$ cat src/rtl/bound_flasher_ctrl.sv
// rtl/bound_flasher_ctrl.sv - lamp-bar sequencer: walks the lit count between fixed bounds with flick kickback
// Drives a thermometer lamp vector from the registered lit-lamp count.
module bound_flasher_ctrl #(
  parameter int N_LAMP      = 32,
  parameter int C_HI        = 16,
  parameter int C_MID       = 11,
  parameter int C_LO        = 6,
  parameter int STEP_CYCLES = 1,
  localparam int IW = (N_LAMP > 1) ? $clog2(N_LAMP) : 1,
  localparam int CW = $clog2(N_LAMP + 1),
  localparam int PW = (STEP_CYCLES > 1) ? $clog2(STEP_CYCLES) : 1
) (
  input  logic              clk,
  input  logic              rst_n,
  input  logic              flick,
  output logic [N_LAMP-1:0] lamp,
  output logic [CW-1:0]     cnt,
  output logic              busy,
  output logic              done
);

  if (!(C_LO > 0 && C_LO < C_MID && C_MID < C_HI && C_HI <= N_LAMP && STEP_CYCLES >= 1)) begin : g_bad_params
    $error("bound_flasher_ctrl: illegal bound parameters");
  end

  typedef enum logic [2:0] {
    IDLE = 3'd0,
    UP1  = 3'd1,
    DN1  = 3'd2,
    UP2  = 3'd3,
    DN2  = 3'd4,
    UP3  = 3'd5,
    DN3  = 3'd6
  } state_t;

  localparam logic [CW-1:0] HI   = CW'(C_HI);
  localparam logic [CW-1:0] MID  = CW'(C_MID);
  localparam logic [CW-1:0] LO   = CW'(C_LO);
  localparam logic [PW-1:0] PLST = PW'(STEP_CYCLES - 1);

  state_t        state;
  logic [PW-1:0] pre;
  logic          tick;
  logic          up;
  logic [CW-1:0] cnt_nxt;

  always_comb begin
    tick    = busy && (pre == PLST);
    up      = (state == UP1) || (state == UP2) || (state == UP3);
    cnt_nxt = up ? cnt + 1'b1 : cnt - 1'b1;
  end

  // Transitions are judged against the count this tick produces, not the current one.
  always_ff @(posedge clk or negedge rst_n) begin
    if (!rst_n) begin
      state <= IDLE;
      cnt   <= '0;
      pre   <= '0;
      busy  <= 1'b0;
      done  <= 1'b0;
    end else begin
      done <= 1'b0;
      case (state)
        IDLE: begin
          pre <= '0;
          cnt <= '0;
          if (flick) begin
            state <= UP1;
            busy  <= 1'b1;
          end
        end
        UP1, DN1, UP2, DN2, UP3, DN3: begin
          pre <= tick ? '0 : pre + 1'b1;
          if (tick) begin
            cnt <= cnt_nxt;
            case (state)
              UP1: if (cnt_nxt == HI) state <= DN1;
              DN1: if (cnt_nxt == LO) state <= flick ? UP1 : UP2;
              UP2: if (cnt_nxt == MID) state <= DN2;
              DN2: begin
                if (cnt_nxt == LO && flick) state <= UP2;
                else if (cnt_nxt == '0) state <= flick ? UP2 : UP3;
              end
              UP3: if (cnt_nxt == LO) state <= DN3;
              DN3: begin
                if (cnt_nxt == '0) begin
                  state <= IDLE;
                  busy  <= 1'b0;
                  done  <= 1'b1;
                end
              end
              default: state <= IDLE;
            endcase
          end
        end
        default: begin
          state <= IDLE;
          cnt   <= '0;
          pre   <= '0;
          busy  <= 1'b0;
        end
      endcase
    end
  end

  // Thermometer decoder: index = cnt-1, gated off when nothing is lit.
  logic [IW-1:0] idx;
  logic          en;

  always_comb begin
    idx  = IW'(cnt - 1'b1);
    en   = (cnt != '0);
    lamp = '0;
    for (int i = 0; i < N_LAMP; i++) begin
      lamp[i] = en && (IW'(i) <= idx);
    end
  end

endmodule

$ cat config.mk
export PLATFORM = ihp-sg13g2
export DESIGN_NAME = bound_flasher_ctrl
export DESIGN_NICKNAME = d
export VERILOG_FILES = /design/src/rtl/bound_flasher_ctrl.sv
export SDC_FILE = /design/constraint.sdc
export NUM_CORES = 1
export LEC_CHECK = 0
export BUFFER_PORTS_ARGS = -buffer_cell sg13g2_buf_2
export CAP_MARGIN = 20
export CORE_AREA = 20 20 94 97
export CTS_CLUSTER_SIZE = 7
export DETAILED_ROUTE_END_ITERATION = 10
export DIE_AREA = 0 0 114 117
export GPL_ROUTABILITY_DRIVEN = 0
export GPL_TIMING_DRIVEN = 0
export PLACE_DENSITY = 0.79
export RECOVER_POWER = 25
export SLEW_MARGIN = 25
export SYNTH_ARGS = -nofsm -noshare
export SYNTH_HDL_FRONTEND = slang
export SYNTH_SLANG_ARGS = --single-unit
export TNS_END_PERCENT = 5
$ cat constraint.sdc
create_clock -name clk -period 2 [get_ports clk]
set_input_delay 0.2 -clock clk [delete_from_list [all_inputs] [get_ports clk]]
set_output_delay 0.2 -clock clk [all_outputs]
set_load 0.02 [all_outputs]
## Word-level counts from Yosys, hierarchy flattened

Index checks and enable logic that the tools add are counted.

| word-level totals | value |
|---|---|
| ROM bits | 0 |
| input bits | 3 |
| memories kept | 0 |
| register bits | 12 |
| memory bits (writable) | 0 |
| latch bits | 0 |
| output and inout bits | 40 |
| logic and storage cells | 127 |

| cells by class | value |
|---|---|
| multipliers | 0 |
| reduce and logical (&&, ||, !) cells | 41 |
| equality and inequality tests | 19 |
| order comparisons | 31 |
| add/subtract/negate cells | 3 |
| muxes and demuxes | 27 |
| shifts and indexed selects | 0 |
| bitwise operators | 1 |
| divide/modulo/power cells | 0 |

Operators with widths:

| operator | count |
|---|---|
| $le 5x5->1 const A | 16 |
| $le 4x5->1 const A | 8 |
| $logic_and 1x1->1 | 33 |
| $mux 3 | 10 |
| $le 3x5->1 const A | 4 |
| $mux 6 | 3 |
| $pmux 3 s6 | 1 |
| $ne 3x3->1 const B | 5 |
| $le 2x5->1 const A | 2 |
| $mux 1 | 10 |
| $eq 3x3->1 const B | 3 |
| $ne 2x2->1 const B | 4 |
| $reduce_and 8->1 | 1 |
| $add 6x1->6 const B | 1 |
| $eq 3x2->1 const B | 2 |
| $eq 6x3->1 const B | 1 |
| $eq 6x4->1 const B | 1 |
| $eq 6x5->1 const B | 1 |
| $logic_not 6->1 | 1 |
| $pmux 3 s2 | 1 |
| $reduce_bool 6->1 | 1 |
| $reduce_or 6->1 | 1 |
| $sub 6x1->6 const B | 1 |
| $le 1x5->1 const A | 1 |
| 9 further kinds | 10 |

## Longest topological paths before layout

Gate-level depths: netlist (run 1).

| logic depth | value |
|---|---|
| depth after elaboration | 10 |
| gate-level depth with buffers | 9 |
| mapped depth without buffers | 7 |

## Least setup slack after synthesis (run 1)

OpenSTA, ideal clock, no wires.

| path | value |
|---|---|
| kind | flip-flop to output port |
| from | register cnt[1] |
| to | output port lamp[30] |
| data required time | 1.800 ns |
| arrival | 1.378 ns |
| path buffers | 2 |
| slack | 0.422 ns |
| cell stages (with the launch flop) | 8 |
| path through | dfrbpq_1 > buf_8 > or4_1 > buf_4 > nor2_1 > a21oi_1 > a21oi_1 > and2_1 |

| on the way | value |
|---|---|
| longest elaborated chain between the ends | 3 |
| elaborated cells between the ends (all ways) | 4 |
| those cells by class | 1 x add/sub; 1 x order compare; 2 x reduce/logical |

Ends and longest elaborated chain:

| item | line | source |
|---|---|---|
| from (decl) | 17 | `output logic [CW-1:0] cnt,` |
| from (signal assigned) | 75 | `cnt <= cnt_nxt;` |
| $sub 6x1->6 | 111 | `idx = IW'(cnt - 1'b1);` |
| $le 5x5->1 | 115 | `lamp[i] = en && (IW'(i) <= idx);` |
| $logic_and 1x1->1 (*) | 115 |  |
| to (decl) | 16 | `output logic [N_LAMP-1:0] lamp,` |

Every way passes the cells marked *; elsewhere a longest branch is shown, timed or not.

## Worst setup path in the final report (run 1)

| path | value |
|---|---|
| from | register cnt[0] |
| to | register state[0] |

| on the way | value |
|---|---|
| longest elaborated chain between the ends | 8 |
| elaborated cells between the ends (all ways) | 19 |
| those cells by class | 2 x add/sub; 9 x eq/ne; 5 x mux; 3 x reduce/logical |

Ends and longest elaborated chain:

| item | line | source |
|---|---|---|
| $sub 6x1->6 or $add 6x1->6 (tied branches) | -- |  |
| $mux 6 (*) | 50 | `cnt_nxt = up ? cnt + 1'b1 : cnt - 1'b1;` |
| $eq 6x3->1 | 78, 81, 84 |  |
| $logic_and 1x1->1 | 81 | `if (cnt_nxt == LO && flick) state <= UP2;` |
| $mux 3 | 81 |  |
| $pmux 3 s6 | 76 | `case (state)` |
| $mux 3 | 74 | `if (tick) begin` |
| $pmux 3 s2 | 63 | `case (state)` |
| to (signal assigned) | 78 | `DN1: if (cnt_nxt == LO) state <= flick ? UP1 : UP2;` |
| to (signal assigned) | 82 | `else if (cnt_nxt == '0) state <= flick ? UP2 : UP3;` |
| to (decl) | 41 | `state_t state;` |

Every way passes the cells marked *; elsewhere a longest branch is shown, timed or not. The select of a mux whose other input is x is not followed.
A chain may end at the register's enable or synchronous reset.

==> flow_metrics.tcl, run 1 <==
set metrics [dict create \
    cts.sinks 12 \
    n_tap_cell 0 \
    start_kind "flop" \
    status "finished clean" \
    crit_top_cell "a221oi_1" \
    ys.warnings.count 1 \
    power_frac_comb 0.719 \
    power.density_nw_per_um2 740 \
    syn_inst 195 \
    stdcell_area_um2 2860 \
    rsz0062_at_grt "no" \
    synth_ff_type "dfrbpq_1" \
    initial_utilization 0.443 \
    cp-end-kind "flop" \
    mappedNetlistNets 198 \
    setup_violations 0 \
    wl_metal3_mm 2.16 \
    layout_common_cells "buf_2, buf_1, nand2_1, o21ai_1, nor2_1" \
    report.power.total_uw 2120 \
    ys_ff_latch 12 \
    tightest_slew_ps 362 \
    cts_max_path_buffers 2 \
    r2r-start "cnt[0]$_DFFE_PN0P_" \
    hp-start "pre$_DFF_PN0_" \
    path_cells "buf_4, buf_1, nand4_1, nor3_2, o21ai_1, a221oi_1, a221oi_1, nor4_2, mux2_1" \
    leakagePower_uw 0.162 \
    numPortBuffers 42 \
    grt_pass1_wl_mm 9.21 \
    cts_inserted_buffers 3 \
    vias 1517 \
    synthDistinctLibCells 30 \
    die_h_um 117 \
    clk_latency_ps 170 \
    final-seq-area_um2 588 \
    syn_area_um2 2340 \
    num_antenna_cells 0 \
    drc_errors 0 \
    post_dp_cell_area_um2 2830 \
    cts_tree "done" \
    dr.first_iter.drc_count 87 \
    root_buffer "buf_4" \
    antenna_found_initial 0 \
    max_stage_delay_ps 220 \
    dp_hpwl_mm 4.71 \
    hold_path.class "flop to flop" \
    maxSlewViolCount 0 \
    io_pins 43 \
    drv_fanout 0 \
    ctsResizeCount 0 \
    final.fill_count 331 \
    htree_levels 1 \
    rows 19 \
    crit_start "cnt[0]$_DFFE_PN0P_" \
    final_nets 260 \
    crit_slowest_cell "nand4_1" \
    drive_gt1_frac 0.204 \
    switching_share 0.475 \
    switchingPower_uw 1010 \
    path_clk_slew_ps 50 \
    post-cts-setup-buffers 0 \
    pwr-share-clk 0.048 \
    grt_remaining_overflow 0 \
    drt_first_pass_iters 4 \
    synth_seq_area_share 0.252 \
    crit_type "flop to flop" \
    clock.fmax_mhz 553 \
    vias_per_cell 5.95 \
    hold_buffers 0 \
    post-route-min-period_ps 1810 \
    fp.coreArea_um2 5270 \
    maxCapViolCount 0 \
    die_w_um 114 \
    slew_headroom 0.856 \
    multi_input_area_um2 1540 \
    arrival_ps 1870 \
    dr_wl_metal4_um 133 \
    grt_pass1_vias 1457 \
    mostFrequentLayoutCell "buf_2" \
    topRoutingLayerUsed "Metal4" \
    required_ps 2060 \
    fin_skew_ps 5.65 \
    holdWs_ps 260 \
    dieArea_um2 13300 \
    critPathMaxFanout 8 \
    p_int_uw 1110 \
    grt_max_degree 9 \
    grtUsageTotal 0.0601 \
    ir_drop_v 0.00585 \
    synthToLayoutAreaGrowth_pct 22.5 \
    pwr-share-seq 0.233 \
    drt.antenna.violating_nets 0 \
    setup-tns-final_ps 0 \
    period_share 0.904 \
    drt_wl_total_mm 5.70 \
    hold_viol_final 0 \
    wl_metal2_mm 3.41 \
    wire_per_inst_um 22.4 \
    syn_avg_cell_area_um2 12.0 \
]
## kinds of logic after synthesis
kind of cell | after synthesis | share of synthesized area
mux | 4 | 0.0311
xor+xnor | 7 | 0.0435
buf+inv | 25 | 0.0901
simple gates | 94 | 0.355
flops | 12 | 0.252
compound gates | 53 | 0.228
## registers in the layout (all words and copies together) (netlist names)
name and count:
state 3, busy 1, cnt 6, pre 1, done 1
## per-layer routing
metal	vias up	global-route usage
Metal5	-	0
Metal4	0	0
Metal3	28	0.0841
Metal2	688	0.165
Metal1	801	-
## per-stage QoR
step / instances / setup slack (ps) / utilization
6_report: 255 / 192 / 0.542
5_1_grt: 255 / 16.5 / 0.542
4_1_cts: 255 / 173 / 0.544
3_5_place_dp: 252 / 181 / 0.536
3_3_place_gp: 237 / 369 / 0.515
2_1_floorplan: 195 / 422 / -
## worst paths after layout
| path | endpoint | slack, ps | depth (start not counted) |
|---|---|---|---|
| min in group asynchronous | cnt[2]$_DFFE_PN0P_ | 340 | 2 |
| worst max register to register | state[0]$_DFFE_PN0P_ | 190 | 9 |
| worst max-delay path | state[0]$_DFFE_PN0P_ | 190 | 9 |
| worst min-delay path | pre$_DFF_PN0_ | 260 | 1 |
| worst min register to register | pre$_DFF_PN0_ | 260 | 1 |
| max in group asynchronous | cnt[0]$_DFFE_PN0P_ | 1510 | 2 |
## worst max-delay path: cells and delay by family (launching register included)
kind                   cells  cell delay (ps)
AOI/OAI and AO/OA          3              410
buffers and inverters      2              260
DFF                        1              190
muxes                      1              210
and+or+nand+nor            3              620
## layout make-up
type,instances,share of cell area
Buffer,15,0.0546
Timing Repair Buffer,57,0.168
Multi-Input combinational cell,158,0.537
Inverter,10,0.0190
Clock buffer,3,0.0152
Sequential cell,12,0.206
## synth_stat cells (2+ instances only)
cell / instances / area share
inv_1: 10 / 0.023
nand2_1: 27 / 0.084
nor2b_1: 4 / 0.016
nand4_1: 2 / 0.0093
a21oi_1: 12 / 0.047
mux2_1: 4 / 0.031
a21o_1: 6 / 0.033
xnor2_1: 6 / 0.037
nor2_1: 23 / 0.071
a221oi_1: 3 / 0.019
nand2b_1: 5 / 0.019
nor3_1: 6 / 0.023
o21ai_1: 26 / 0.10
dfrbpq_1: 12 / 0.25
nor4_2: 3 / 0.028
buf_4: 4 / 0.025
a22oi_1: 5 / 0.023
or2_1: 2 / 0.0078
buf_1: 9 / 0.028
and2_1: 8 / 0.031
nand3_1: 7 / 0.027
nand3b_1: 2 / 0.011
nor4_1: 2 / 0.0093
## power groups by stage
stage	logic (uW)	registers (uW)	clock network (uW)
2_1_floorplan	1030	518	0
3_3_place_gp	1470	495	0
3_5_place_dp	1520	498	0
4_1_cts	1530	495	106
5_1_grt	1680	498	114
6_report	1520	493	103
Note: power is estimated with default switching activity, not from simulation.
==> inputs of run 2 (changes only) <==
--- a/config.mk
+++ b/config.mk
@@ -13,7 +13,8 @@
 export DIE_AREA = 0 0 114 117
 export GPL_ROUTABILITY_DRIVEN = 0
 export GPL_TIMING_DRIVEN = 0
-export PLACE_DENSITY = 0.79
+export HOLD_SLACK_MARGIN = 0.15
+export PLACE_DENSITY = 0.67
 export RECOVER_POWER = 25
 export SLEW_MARGIN = 25
 export SYNTH_ARGS = -nofsm -noshare
==> run 2 against run 1 <==
Effect of this change: non-clock buffer count unchanged; final cell count is the same; via count shrank 1.7%; worst hold slack worse by 8.4 ps; routed wire length increased by 3.3%; combinational power about the same; clock skew rose by 1.4 ps; worst setup slack lost 58 ps; die area stayed put; sequential power about the same; critical endpoint is now state[1]$_DFFE_PN0P_; largest power group unchanged.
==> flow_metrics.tcl, run 2 (synthesis results as in run 1) <==
set metrics [dict create \
    drt.antenna.violating_nets 0 \
    post-cts-setup-buffers 0 \
    ctsResizeCount 0 \
    maxSlewViolCount 0 \
    grt_remaining_overflow 0 \
    setup_violations 0 \
    hold_viol_final 0 \
    wl_metal2_mm 3.38 \
    n_tap_cell 0 \
    hold_path.class "flop to flop" \
    switching_share 0.479 \
    final.fill_count 347 \
    initial_utilization 0.443 \
    synthToLayoutAreaGrowth_pct 22.6 \
    power_frac_comb 0.720 \
    setup-tns-final_ps 0 \
    min_path_cells 1 \
    p_int_uw 1110 \
    dr.first_iter.drc_count 95 \
    cp-end-kind "flop" \
    wl_metal3_mm 2.44 \
    hold_path_end "pre$_DFF_PN0_" \
    die_h_um 117 \
    rr_worst_depth 9 \
    drt_first_pass_iters 4 \
    grt_max_degree 9 \
    cts_tree "done" \
    path_clk_slew_ps 50 \
    io_pins 43 \
    fp.coreArea_um2 5270 \
    wire_per_inst_um 23.1 \
    maxCapViolCount 0 \
    period_share 0.933 \
    die_w_um 114 \
    leakagePower_uw 0.160 \
    hold_buffers 0 \
    switchingPower_uw 1020 \
    required_ps 2060 \
    cts_inserted_buffers 3 \
    tightest_slew_ps 367 \
    hp-start "pre$_DFF_PN0_" \
    vias_per_cell 5.85 \
    layout_common_cells "buf_2, buf_1, nand2_1, o21ai_1, nor2_1" \
    htree_levels 1 \
    drt_wl_total_mm 5.89 \
    clock.fmax_mhz 536 \
    mostFrequentLayoutCell "buf_2" \
    crit_type "flop to flop" \
    root_buffer "buf_4" \
    clk_latency_ps 170 \
    start_kind "flop" \
    dieArea_um2 13300 \
    r2r-start "cnt[0]$_DFFE_PN0P_" \
    cts.sinks 12 \
    rsz0062_at_grt "no" \
    fin_skew_ps 7.02 \
    drive_gt1_frac 0.212 \
    topRoutingLayerUsed "Metal4" \
    largest_register_ffs 6 \
    fin_util 0.543 \
    ff2ff_setup_slack_ps 130 \
    numPortBuffers 42 \
    dr_wl_metal4_um 78 \
    ir_drop_v 0.0109 \
    largest_register "cnt" \
    rr_endpoint "state[1]$_DFFE_PN0P_" \
    arrival_ps 1930 \
    num_antenna_cells 0 \
    slew_headroom 0.853 \
    grt_pass1_wl_mm 9.29 \
    grt_pass1_vias 1505 \
    rows 19 \
    pwr-share-clk 0.049 \
    cts_max_path_buffers 2 \
    top_regs "cnt x6, state x3" \
    antenna_found_initial 0 \
    dp_hpwl_mm 4.84 \
    critPathMaxFanout 8 \
    final_nets 260 \
    drc_errors 0 \
    report.power.total_uw 2130 \
    post-route-min-period_ps 1870 \
    grtUsageTotal 0.0608 \
    drv_fanout 0 \
    pwr-share-seq 0.231 \
    status "finished clean" \
    power.density_nw_per_um2 745 \
    vias 1491 \
]
==> run 2: worst max-delay path by stage <==
stage | cells after the start | slack, ps | startpoint | to
after floorplan | 7 | 420 | cnt[1]$_DFFE_PN0P_ | lamp[30]
final | 9 | 130 | cnt[0]$_DFFE_PN0P_ | state[1]$_DFFE_PN0P_
after CTS | 9 | 140 | cnt[0]$_DFFE_PN0P_ | state[1]$_DFFE_PN0P_
after global placement | 7 | 330 | cnt[3]$_DFFE_PN0P_ | state[1]$_DFFE_PN0P_
after global routing | 8 | 10 | cnt[1]$_DFFE_PN0P_ | lamp[18]
after detailed placement | 9 | 150 | cnt[0]$_DFFE_PN0P_ | state[0]$_DFFE_PN0P_
==> run 2: per-stage QoR <==
step / instances / setup WS (ps) / cell area, um^2 / hold WS, ps
after floorplan: 195 / 422 / 2340 / 232
after global placement: 237 / 329 / 2720 / 244
after detailed placement: 252 / 155 / 2830 / 245
after CTS: 255 / 143 / 2870 / 256
after global routing: 255 / 9.87 / 2860 / 263
final: 255 / 134 / 2860 / 251
==> run 2: final cells by class <==
type | instances | area (um^2) | share of cell area
flip-flops and latches | 12 | 588 | 0.205
multi-input cells | 158 | 1540 | 0.537
inverters | 10 | 54.4 | 0.0190
repair buffers | 57 | 484 | 0.169
plain buffers | 15 | 156 | 0.0545
clock buffers | 3 | 43.5 | 0.0152
==> run 2: routing by layer <==
layer | vias up | GRT usage
Metal2 | 668 | 0.156
Metal3 | 26 | 0.0935
Metal1 | 797 | -
Metal4 | 0 | 0
Metal5 | - | 0
==> run 2: power groups by stage <==
| stage | combinational [uW] | clock [uW] | sequential, uW |
|---|---|---|---|
| global route | 1680 | 116 | 498 |
| global placement | 1490 | 0 | 496 |
| floorplan | 1030 | 0 | 518 |
| detailed placement | 1530 | 0 | 498 |
| finish | 1540 | 105 | 492 |
| CTS | 1540 | 109 | 494 |
==> run 2: critical path, cell delays in order, from the launching register on <==
cell and delay [ps]:
dfrbpq_1 200, buf_4 110, buf_1 160, nand4_1 200, nor3_2 210, o21ai_1 120, a221oi_1 160, a221oi_1 130
nor4_2 260, mux2_1 210
==> inputs of run 3 (changes only) <==
--- a/config.mk
+++ b/config.mk
@@ -5,16 +5,17 @@
 export SDC_FILE = /design/constraint.sdc
 export NUM_CORES = 1
 export LEC_CHECK = 0
+export ABC_AREA = 1
 export BUFFER_PORTS_ARGS = -buffer_cell sg13g2_buf_2
 export CAP_MARGIN = 20
-export CORE_AREA = 20 20 94 97
+export CORE_AREA = 20 20 93 96
 export CTS_CLUSTER_SIZE = 7
 export DETAILED_ROUTE_END_ITERATION = 10
-export DIE_AREA = 0 0 114 117
+export DIE_AREA = 0 0 113 116
 export GPL_ROUTABILITY_DRIVEN = 0
 export GPL_TIMING_DRIVEN = 0
 export HOLD_SLACK_MARGIN = 0.15
-export PLACE_DENSITY = 0.67
+export PLACE_DENSITY = 0.68
 export RECOVER_POWER = 25
 export SLEW_MARGIN = 25
 export SYNTH_ARGS = -nofsm -noshare
==> run 3 against run 2 <==
Effect of this change: register-to-register slack improved by 70 ps; final area fell by 2.8%; largest cell class unchanged; worst setup slack gained 12 ps; critical path type is now flop to primary output; critical path depth rose by 3; maximum frequency increased by 0.67%; sequential cell count is the same; non-clock buffer count decreased by 16; die area shrank 1.7%; final cell count up 2.7%; critical endpoint is now lamp[17]; via count is 2.4% lower; sequential share of layout area grew 0.59 points; core utilization shrank 0.81 points.
==> flow_metrics.tcl, run 3 <==
set metrics [dict create \
    start_kind "flop" \
    grt_pass1_wl_mm 8.46 \
    hold_path.class "flop to flop" \
    synth_ff_type "dfrbpq_1" \
    numPortBuffers 42 \
    maxSlewViolCount 0 \
    drc_errors 0 \
    synthToLayoutAreaGrowth_pct 21.7 \
    cts_inserted_buffers 3 \
    vias_per_cell 5.55 \
    hold_viol_final 0 \
    root_buffer "buf_4" \
    endpoint "lamp[17]" \
    crit_type "flop to primary output" \
    ys_ff_latch 12 \
    drv_fanout 0 \
    layout_common_cells "nand2_1, buf_2, inv_1, nor2_1, nand3_1" \
    syn_area_um2 2290 \
    post-route-min-period_ps 1850 \
    synthTopCellsByArea "dfrbpq_1, nand2_1, nor2_1" \
    rows 19 \
    cts.sinks 12 \
    tightest_slew_ps 234 \
    slew_headroom 0.907 \
    critPathMaxFanout 8 \
    setup-tns-final_ps 0 \
    vias 1455 \
    synth_seq_area_share 0.257 \
    final_nets 267 \
    yosysMostFrequentCell "nand2_1" \
    syn_inst 208 \
    syn_avg_cell_area_um2 11.0 \
    drt.antenna.violating_nets 0 \
    final.fill_count 321 \
    ys.warnings.count 1 \
    largest_register_ffs 6 \
    drive_gt1_frac 0.248 \
    r2r-start "cnt[3]$_DFFE_PN0P_" \
    fp.coreArea_um2 5210 \
    dieArea_um2 13100 \
    num_antenna_cells 0 \
    mostFrequentLayoutCell "nand2_1" \
    antenna_found_initial 0 \
    grt_max_degree 9 \
    rr_endpoint "state[2]$_DFFE_PN0P_" \
    grtUsageTotal 0.0542 \
    rr_worst_depth 16 \
    clk_latency_ps 170 \
    cp-end-kind "primary output" \
    drt_wl_total_mm 5.29 \
    arrival_ps 1650 \
    cts_tree "done" \
    grt_pass1_vias 1442 \
    fin_skew_ps 0.923 \
    maxCapViolCount 0 \
    cts_max_path_buffers 2 \
    n_tap_cell 0 \
    largest_register "cnt" \
    period_share 0.927 \
    top_regs "cnt x6, state x3" \
    mappedNetlistNets 211 \
    synth_top_cell_area_share 0.257 \
    synth_top_cells_by_count "nand2_1, inv_1, nor2_1" \
    drt_first_pass_iters 4 \
    synthDistinctLibCells 25 \
    dr.first_iter.drc_count 67 \
    io_pins 43 \
    dp_hpwl_mm 4.41 \
    rsz0062_at_grt "no" \
    initial_utilization 0.439 \
    grt_remaining_overflow 0 \
    ff2ff_setup_slack_ps 200 \
    yosys.area.top_type "dfrbpq_1" \
    crit_start "cnt[3]$_DFFE_PN0P_" \
    die_w_um 113 \
    die_h_um 116 \
    setup_violations 0 \
    wire_per_inst_um 20.2 \
    htree_levels 1 \
    path_clk_slew_ps 40 \
    required_ps 1800 \
    clock.fmax_mhz 539 \
    status "finished clean" \
]
[run 3: cell types whose count changed in the layout (fill, tap and decap cells not counted), sizes merged, moves of 4 or more]
cell	delta
inv	+23
nand2	+19
buf	-16
o21ai	-16
nand3	+13
nor2	+7
a21oi	+5
and2	-5
nor3	+5
nor4	-5
xnor2	-5
a21o	-4
a22oi	-4
mux2	-4
[run 3: kinds of logic after synthesis]
| group | Yosys count | synth area share |
|---|---|---|
| AND/OR/NAND/NOR | 122 | 0.448 |
| buffers and inverters | 38 | 0.134 |
| AO/OA/AOI/OAI | 35 | 0.155 |
| flip-flops | 12 | 0.257 |
| XOR/XNOR | 1 | 0.00635 |
[run 3: routing by layer]
layer   track usage  up-vias  wire [um]  share of wire
Metal1            -      789          -              -
Metal2        0.134      656       2810           0.53
Metal3       0.0872       10       2460           0.47
Metal4            0        0         21         0.0040
Metal5            0        -          0              0
[run 3: critical path, cell delays in order, from the launching register on]
cell,delay (ps)
dfrbpq_1,210
buf_16,90
buf_1,130
nor2_2,140
nand3_1,120
buf_1,110
nor2_2,150
nor2_2,120
inv_4,60
nor2_2,50
a21oi_1,130
o21ai_1,70
buf_2,110
[run 3: timing repair]
item	4_1_cts	5_1_grt
resized for setup	1	4
setup endpoints to repair	4	10
pin swaps	1	3
setup buffers	1	2
hold buffers	0	0
[run 3: worst min-delay path by stage]
stage | endpoint | startpoint | depth (start not counted) | slack [ps]
after CTS | pre$_DFF_PN0_ | pre$_DFF_PN0_ | 1 | 260
after floorplan | pre$_DFF_PN0_ | pre$_DFF_PN0_ | 1 | 230
after detailed placement | pre$_DFF_PN0_ | pre$_DFF_PN0_ | 1 | 240
after global routing | pre$_DFF_PN0_ | pre$_DFF_PN0_ | 1 | 270
after global placement | pre$_DFF_PN0_ | pre$_DFF_PN0_ | 1 | 240
final | pre$_DFF_PN0_ | pre$_DFF_PN0_ | 1 | 250
[run 3: per-stage QoR]
step	hold slack, ps	std cells	setup WS, ps	area, um^2	util
final	253	262	146	2780	0.535
after global routing	268	262	8.74	2780	0.535
after CTS	256	260	53.9	2770	0.531
after detailed placement	241	256	129	2710	0.521
after global placement	245	250	280	2670	0.512
after floorplan	229	208	326	2290	-
[run 3: final cells by class]
type | count | area (um^2) | share of cell area
buffer | 5 | 123 | 0.0443
clock buffer | 3 | 43.5 | 0.0156
inverter | 33 | 189 | 0.0678
multi-input combinational | 158 | 1400 | 0.504
sequential | 12 | 588 | 0.211
timing repair buffer | 51 | 437 | 0.157
Power of run 3 is left out: the tool's default activity adds up to more than one toggle a clock period on the data nets, which glitch-free logic cannot reach.
